`src/rtl/conv_window_gen.sv`:
```
// Streaming K x K sliding-window generator over a raster-order N x N image.
// Keeps K-1 previous rows in line buffers and emits one window per valid position.
module conv_window_gen #(
    parameter int DATA_WIDTH  = 16,
    parameter int KERNEL_SIZE = 5,
    parameter int IMAGE_SIZE  = 28
) (
    input  logic                                       clk,
    input  logic                                       reset,
    input  logic                                       pix_valid,
    output logic                                       pix_ready,
    input  logic [DATA_WIDTH-1:0]                      pix_data,
    output logic                                       win_valid,
    input  logic                                       win_ready,
    output logic [KERNEL_SIZE*KERNEL_SIZE*DATA_WIDTH-1:0] win_data,
    output logic [$clog2(IMAGE_SIZE)-1:0]              win_row,
    output logic [$clog2(IMAGE_SIZE)-1:0]              win_col,
    output logic                                       frame_done
);
    localparam int K  = KERNEL_SIZE;
    localparam int N  = IMAGE_SIZE;
    localparam int DW = DATA_WIDTH;
    localparam int CW = $clog2(IMAGE_SIZE);
    localparam logic [CW-1:0] LAST = CW'(N - 1);
    localparam logic [CW-1:0] KM1  = CW'(K - 1);

    // Handshake: a pixel moves on an edge with pix_valid && pix_ready, a window
    // moves on an edge with win_valid && win_ready; pix_ready only drops while
    // a finished window is waiting for the consumer.
    logic [CW-1:0] row_q, row_d, col_q, col_d;
    logic [CW-1:0] win_row_q, win_row_d, win_col_q, win_col_d;
    logic          win_valid_q, win_valid_d;
    logic          frame_done_q, frame_done_d;
    logic [DW-1:0] linebuf_q [K-1][N];
    logic [DW-1:0] win_q [K][K];
    logic [DW-1:0] win_d [K][K];
    logic [DW-1:0] new_col [K];
    logic          accept, consume, completes;

    assign pix_ready = !win_valid_q || win_ready;
    assign accept    = pix_valid && pix_ready;
    assign consume   = win_valid_q && win_ready;
    assign completes = (row_q >= KM1) && (col_q >= KM1);

    // Column entering the window: oldest buffered row on top, live pixel at the bottom.
    always_comb begin
        for (int r = 0; r < K - 1; r++) begin
            new_col[r] = linebuf_q[K-2-r][col_q];
        end
        new_col[K-1] = pix_data;
    end

    always_comb begin
        row_d        = row_q;
        col_d        = col_q;
        win_row_d    = win_row_q;
        win_col_d    = win_col_q;
        win_valid_d  = win_valid_q;
        frame_done_d = frame_done_q;
        win_d        = win_q;
        if (accept) begin
            if (col_q == LAST) begin
                col_d = '0;
                row_d = (row_q == LAST) ? '0 : row_q + 1'b1;
            end else begin
                col_d = col_q + 1'b1;
            end
            for (int r = 0; r < K; r++) begin
                for (int c = 0; c < K - 1; c++) begin
                    win_d[r][c] = win_q[r][c+1];
                end
                win_d[r][K-1] = new_col[r];
            end
            win_valid_d  = completes;
            frame_done_d = completes && (row_q == LAST) && (col_q == LAST);
            if (completes) begin
                win_row_d = row_q - KM1;
                win_col_d = col_q - KM1;
            end
        end else if (consume) begin
            win_valid_d  = 1'b0;
            frame_done_d = 1'b0;
        end
    end

    always_ff @(posedge clk) begin
        if (reset) begin
            row_q        <= '0;
            col_q        <= '0;
            win_row_q    <= '0;
            win_col_q    <= '0;
            win_valid_q  <= 1'b0;
            frame_done_q <= 1'b0;
            for (int r = 0; r < K; r++) begin
                for (int c = 0; c < K; c++) begin
                    win_q[r][c] <= '0;
                end
            end
        end else begin
            row_q        <= row_d;
            col_q        <= col_d;
            win_row_q    <= win_row_d;
            win_col_q    <= win_col_d;
            win_valid_q  <= win_valid_d;
            frame_done_q <= frame_done_d;
            win_q        <= win_d;
        end
    end

    // Line buffers carry no reset; stale contents are never emitted because
    // windows are only produced once K rows of the current frame are present.
    always_ff @(posedge clk) begin
        if (accept) begin
            linebuf_q[0][col_q] <= pix_data;
            for (int i = 1; i < K - 1; i++) begin
                linebuf_q[i][col_q] <= linebuf_q[i-1][col_q];
            end
        end
    end

    always_comb begin
        win_data = '0;
        for (int r = 0; r < K; r++) begin
            for (int c = 0; c < K; c++) begin
                win_data[(r*K+c)*DW +: DW] = win_q[r][c];
            end
        end
    end

    assign win_valid  = win_valid_q;
    assign win_row    = win_row_q;
    assign win_col    = win_col_q;
    assign frame_done = frame_done_q;
endmodule

```
`config.mk`:
```
export PLATFORM = ihp-sg13g2
export DESIGN_NAME = conv_window_gen
export DESIGN_NICKNAME = d
export VERILOG_FILES = /design/src/rtl/conv_window_gen.sv
export SDC_FILE = /design/constraint.sdc
export NUM_CORES = 2
export LEC_CHECK = 0
export BUFFER_PORTS_ARGS = -buffer_cell sg13g2_buf_2
export CORE_ASPECT_RATIO = 0.7
export CORE_UTILIZATION = 60
export CTS_CLUSTER_DIAMETER = 200
export DETAILED_ROUTE_END_ITERATION = 10
export GPL_TIMING_DRIVEN = 0
export PLACE_DENSITY = 0.82
export SLEW_MARGIN = 30
export SYNTH_ARGS = -nofsm -noshare
export SYNTH_HDL_FRONTEND = slang
export SYNTH_SLANG_ARGS = --single-unit
```
`constraint.sdc`:
```
create_clock -name clk -period 2.7 [get_ports clk]
set_input_delay 0.54 -clock clk [delete_from_list [all_inputs] [get_ports clk]]
set_output_delay 0.54 -clock clk [all_outputs]
set_load 0.005 [all_outputs]
```
# --- Word-level counts from Yosys, hierarchy flattened ---
# Memory sizes are Yosys's and may differ from the RTL's.
# Index checks and enable logic that the tools add are counted.
# Widths: inputs -> output; s select.
totals:
  memories: 1
  mem_bits_rw: 1792
  input_bits: 20
  romBits: 0
  register_bits: 422
  word_cells: 75
  output_inout_bits: 413
  latchBits: 0
op_classes:
  bitwise: 1
  n_mux: 21
  shift: 0
  n_mul: 0
  div: 0
  reduce_logical: 11
  n_eq_ne: 2
  add_sub_neg: 4
  n_lt_le_gt_ge: 4
mem_list:
  columns: ["memory", "depth", "width", "rd", "rd_ports_with_merged_regs", "write_ports", "line", "text"]
  rows:
  - ["linebuf_q", 4, 448, 4, 0, 4, "34", "logic [DW-1:0] linebuf_q [K-1][N];"]
op_table:
  columns: ["cell", "n"]
  rows:
  - ["$mux 448", 1]
  - ["$bmux 16 s5", 4]
  - ["$mux 16", 9]
  - ["$demux 16 s5", 1]
  - ["$add 5x1->5 const B", 2]
  - ["$eq 5x5->1 const B", 2]
  - ["$ge 5x3->1 const B", 2]
  - ["$mux 5", 2]
  - ["$sub 5x3->5 const B", 2]
  - ["$ge 6x6->1 const B", 1]
  - ["$logic_and 1x1->1", 6]
  - ["$lt 6x1->1 const B", 1]
  - ["$not 5->6", 1]
  - ["$mux 1", 4]
  - ["$reduce_and 2->1", 2]
  - ["$reduce_bool 2->1", 1]
  - ["$logic_not 1->1", 1]
  - ["$logic_or 1x1->1", 1]

# --- Depth between registers and ports, before layout ---
logic_depth:
  depth_word: 6
  mapped_depth: 12
  ltp_nobuf: 6

# --- Worst setup path before layout ---
# No wires, ideal clock.
synth_path:
  path_type: "in2reg"
  from: "input port pix_valid"
  to: "memory linebuf_q[0][163] (netlist name)"
  setup_ps: 122
  arrival_time_ps: 1500
  path_slack_ps: 1078
  stages: 9
  t_required_ps: 2578
  n_path_buf: 5
  path_cell_list: "buf_4 > inv_1 > or4_1 > buf_4 > nor3_1 > buf_4 > buf_8 > buf_8 > mux2_1"
synth_rtl:
  columns: ["item", "line", "text"]
  rows:
  - ["from (decl)", "10", "input logic pix_valid,"]
  - ["to (decl)", "34", null]

# --- Worst setup path after layout ---
layout_path:
  from: "register col_q[3]"
  to: "register win_q, in the netlist win_data[78]"
layout_between:
  elab_chain_len: 4
layout_rtl:
  columns: ["item", "line", "text"]
  rows:
  - ["from (decl)", "30", "logic [CW-1:0] row_q, row_d, col_q, col_d;"]
  - ["from (signal assigned)", "101", "col_q <= col_d;"]
  - ["$not 5->6 (not written as such)", "48", "new_col[r] = linebuf_q[K-2-r][col_q];"]
  - ["$bmux 16 s5", "48", null]
  - ["$mux 16 (not written as such) (2 in series)", "48", null]
  - ["to (signal assigned)", "106", "win_q <= win_d;"]
  - ["to (decl)", "35", "logic [DW-1:0] win_q [K][K];"]
# No other way between the ends. The select of a mux whose other input is x is not followed.
# A chain may end at the register's enable or synchronous reset.

==> results.json <==
{
  "avgSynthCellArea_um2": 21.5,
  "seqPwrFrac_pct": 53.6,
  "dp_hpwl_um": 474000,
  "grt_overflow_total": 0,
  "die_y_um": 503,
  "ios": 433,
  "r2r_start": "col_q[3]$_SDFFE_PP0P_",
  "port_buffers": 414,
  "fmax_mhz": 353,
  "die_w_um": 704,
  "synth_comb_area_leader": "multiplexers",
  "grt_pass1_vias": 83400,
  "holdCritStartpoint": "linebuf_q[3][253]$_DFFE_PP_",
  "synthCells": 8746,
  "clock-root-buffer": "buf_16",
  "synth_compound_area_share_pct": 9.94,
  "hold_class": "flip-flop to flip-flop",
  "muxShareOfSynthArea_pct": 14.9,
  "start_util_pct": 60.5,
  "synth_seq_cells": 2214,
  "cts_tree": "built",
  "min_to": "linebuf_q[3][253]$_DFFE_PP_",
  "syn-cell-area_mm2": 0.188,
  "setup_viol": 25,
  "hold_viol": 0,
  "rsz0062_at_grt": "yes",
  "layout_common_cells": "dfrbpq_1 (2214), tiehi (2214), nand2_1 (1351)",
  "viasPerCell": 6.76,
  "clk_pin_slew_ns": 0.02,
  "grt_max_degree": 17,
  "cp_max_fo": 8,
  "drv_cap": 0,
  "fin_ws_ns": -0.130,
  "internal_power_w": 0.0728,
  "drive_above_1_share_pct": 14.2,
  "synth_xor_area_share_pct": 0.0231,
  "slew_violations": 0,
  "peakVddDrop_mv": 11.3,
  "grt_pass1_wl_um": 805000,
  "place_area_mm2": 0.213,
  "wl_metal4_um": 55400,
  "ys_seq_area_share_pct": 57.7,
  "tap_cells": 0,
  "combPwrFrac_pct": 10.4,
  "wl_um": 596000,
  "tightest_slew_ns": 0.714,
  "skew_ns": 0.0191,
  "gp_congestion": 0.579,
  "drc": 0,
  "drv_fanout": 1,
  "cts_htree_levels": 6,
  "synth_top_area_cell": "dfrbpq_1",
  "drtAntennaViolNets": 0,
  "ys.warnings.count": 1,
  "netlist_top_cells_area": "dfrbpq_1 (58%), mux2_1 (8.1%), mux4_1 (6.8%)",
  "synth_ff_type": "dfrbpq_1",
  "power_density_mw_per_mm2": 386,
  "cts_buffers": 358,
  "routed-wl-metal3_um": 280000,
  "fin_crit_sh_pct": 105,
  "r2r-end": "win_data[78]$_SDFFE_PP0P_",
  "insertion_delay_ns": 0.46,
  "fin_area_mm2": 0.233,
  "drt_iter0_markers": 8315,
  "num-nets-final": 12500,
  "crit_path_end_kind": "flip-flop",
  "synth_simple_gate_area_share_pct": 9.73,
  "crit_path_start_kind": "flip-flop",
  "antenna_found_initial": 5,
  "postCtsHoldBufs": 0,
  "synth_cell_types": 39,
  "fill_cells": 11700,
  "antenna_cells": 0,
  "vias": 84900,
  "wl_per_cell_um": 47.4,
  "clock_path_buffers": 4,
  "die_area_mm2": 0.355,
  "track_usage_pct": 20.9,
  "critPathRequiredTime_ns": 3.01,
  "sw_frac_of_total_pct": 19.1,
  "pwr-share-clk_pct": 36.1,
  "whs_path_depth": 2,
  "switching_power_w": 0.0172,
  "slew_headroom_pct": 71.5,
  "worstSetupPathType": "flip-flop to flip-flop",
  "arrival_ns": 3.14,
  "reg2reg_slack_ns": -0.13,
  "reg2reg_depth": 13,
  "fp-row-count": 123,
  "finalCoreUtilization_pct": 75.0,
  "synth_top_area_share_pct": 57.7,
  "synthToLayoutAreaGrowth_pct": 23.9,
  "cts_num_sinks": 2214,
  "core_area_mm2": 0.311,
  "metal2Wirelength_um": 236000,
  "post-place-ws_ns": -2.24,
  "violations": "fanout limit, setup timing",
  "drtPass1Iterations": 6,
  "status": "finished, violations left",
  "period_minus_slack_ns": 2.83,
  "leakagePower_nw": 6850
}
## cell usage after synthesis, types with 4 or more instances
cell      number
buf_2        256
nor2b_1       15
mux4_1       336
buf_4        289
nand3_1       13
nand3b_1       4
nor3_1         4
buf_16         6
and2_1       112
nand4_1       11
or2_1          4
nand2b_1      18
buf_8        280
a221oi_1     101
mux2_1       843
inv_1         10
dfrbpq_1    2214
and3_1        48
nand2_1     1351
nor2_1       795
a21oi_1     1124
a22oi_1       54
buf_1        144
o21ai_1      583
a21o_1        90
nor4_1        19
## stage by stage
| step | cells | hold slack, ns | total power, W | TNS (ns) |
|---|---|---|---|---|
| after floorplan | 11000 | 0.260 | 0.0536 | 0 |
| after global placement | 11400 | 0.271 | 0.0563 | 0 |
| after detailed placement | 12100 | 0.276 | 0.0571 | -662.51 |
| after CTS | 12500 | 0.242 | 0.0890 | -0.0113 |
| after global routing | 12600 | 0.284 | 0.0910 | -0.0493 |
| final | 12600 | 0.281 | 0.0900 | -0.874 |
## per-layer routing
layer	part of all wire, %	up-vias	track usage (%)
Metal1	-	37900	-
Metal2	40	40600	41.3
Metal3	47	5700	36.1
Metal4	9.3	744	3.58
Metal5	4.2	-	2.88
## power groups by stage
stage	Clock [W]	Sequential [W]	Combinational [W]
finish	0.0325	0.0482	0.00932
global route	0.0331	0.0483	0.00955
CTS	0.0320	0.0481	0.00885
detailed placement	0	0.0485	0.00867
global placement	0	0.0483	0.00801
floorplan	0	0.0481	0.00553
## area by class of cell
cell class	instances	area (um^2)	area share, %
Sequential cell	2214	108000	46.5
Multi-Input combinational cell	5545	65300	28.0
Clock buffer	401	18200	7.80
Tie cell	2214	16100	6.89
Buffer	975	14700	6.31
Timing Repair Buffer	1208	10300	4.44
Inverter	11	61.7	0.0265
Clock inverter	1	7.26	0.00311
## sequential cells by signal, indices dropped and copies added (netlist names)
| name | cells |
|---|---|
| col_q | 5 |
| frame_done | 1 |
| linebuf_q | 1792 |
| row_q | 5 |
| win_col | 5 |
| win_data | 400 |
| win_row | 5 |
| win_valid | 1 |
## how the worst max path moves through the flow
stage | start | endpoint | slack [ns] | cells past startpoint
5_1_grt | col_q[4]$_SDFFE_PP0P_ | win_data[78]$_SDFFE_PP0P_ | -0.05 | 8
6_report | col_q[3]$_SDFFE_PP0P_ | win_data[78]$_SDFFE_PP0P_ | -0.13 | 13
3_3_place_gp | win_ready | win_data[71]$_SDFFE_PP0P_ | 0.14 | 10
2_1_floorplan | pix_valid | linebuf_q[0][163]$_DFFE_PP_ | 1.08 | 9
4_1_cts | col_q[3]$_SDFFE_PP0P_ | linebuf_q[0][13]$_DFFE_PP_ | -0.006 | 14
3_5_place_dp | col_q[0]$_SDFFE_PP0P_ | win_data[65]$_SDFFE_PP0P_ | -2.24 | 14
## cells by family (layout without fill, tap and decap cells)
kind of cell           count (synthesis)  in the layout
AND/OR/NAND/NOR                     2410           2410
flip-flops                          2214           2214
AO/OA/AOI/OAI                       1953           1953
multiplexers                        1179           1179
buffers and inverters                986           2596
XOR/XNOR                               3              3
other                                  1           2214
## critical path, cell delays in order (launching register included)
cell      delay (ns)
dfrbpq_1        0.19
buf_8           0.12
nor2b_1         0.07
buf_2           0.14
buf_8           0.10
buf_2           0.16
buf_4           0.13
buf_1           0.19
buf_8           0.16
buf_2           0.22
nand3_1         0.09
nand4_1         0.40
o21ai_1         0.53
o21ai_1         0.16
## repair_timing
item                                    in CTS  in global routing
gates resized for setup                    141                 56
setup buffers                               29                 21
pin swaps                                   32                 21
endpoints found under the setup margin    1580                346
Note: power is estimated with default switching activity, not from simulation.
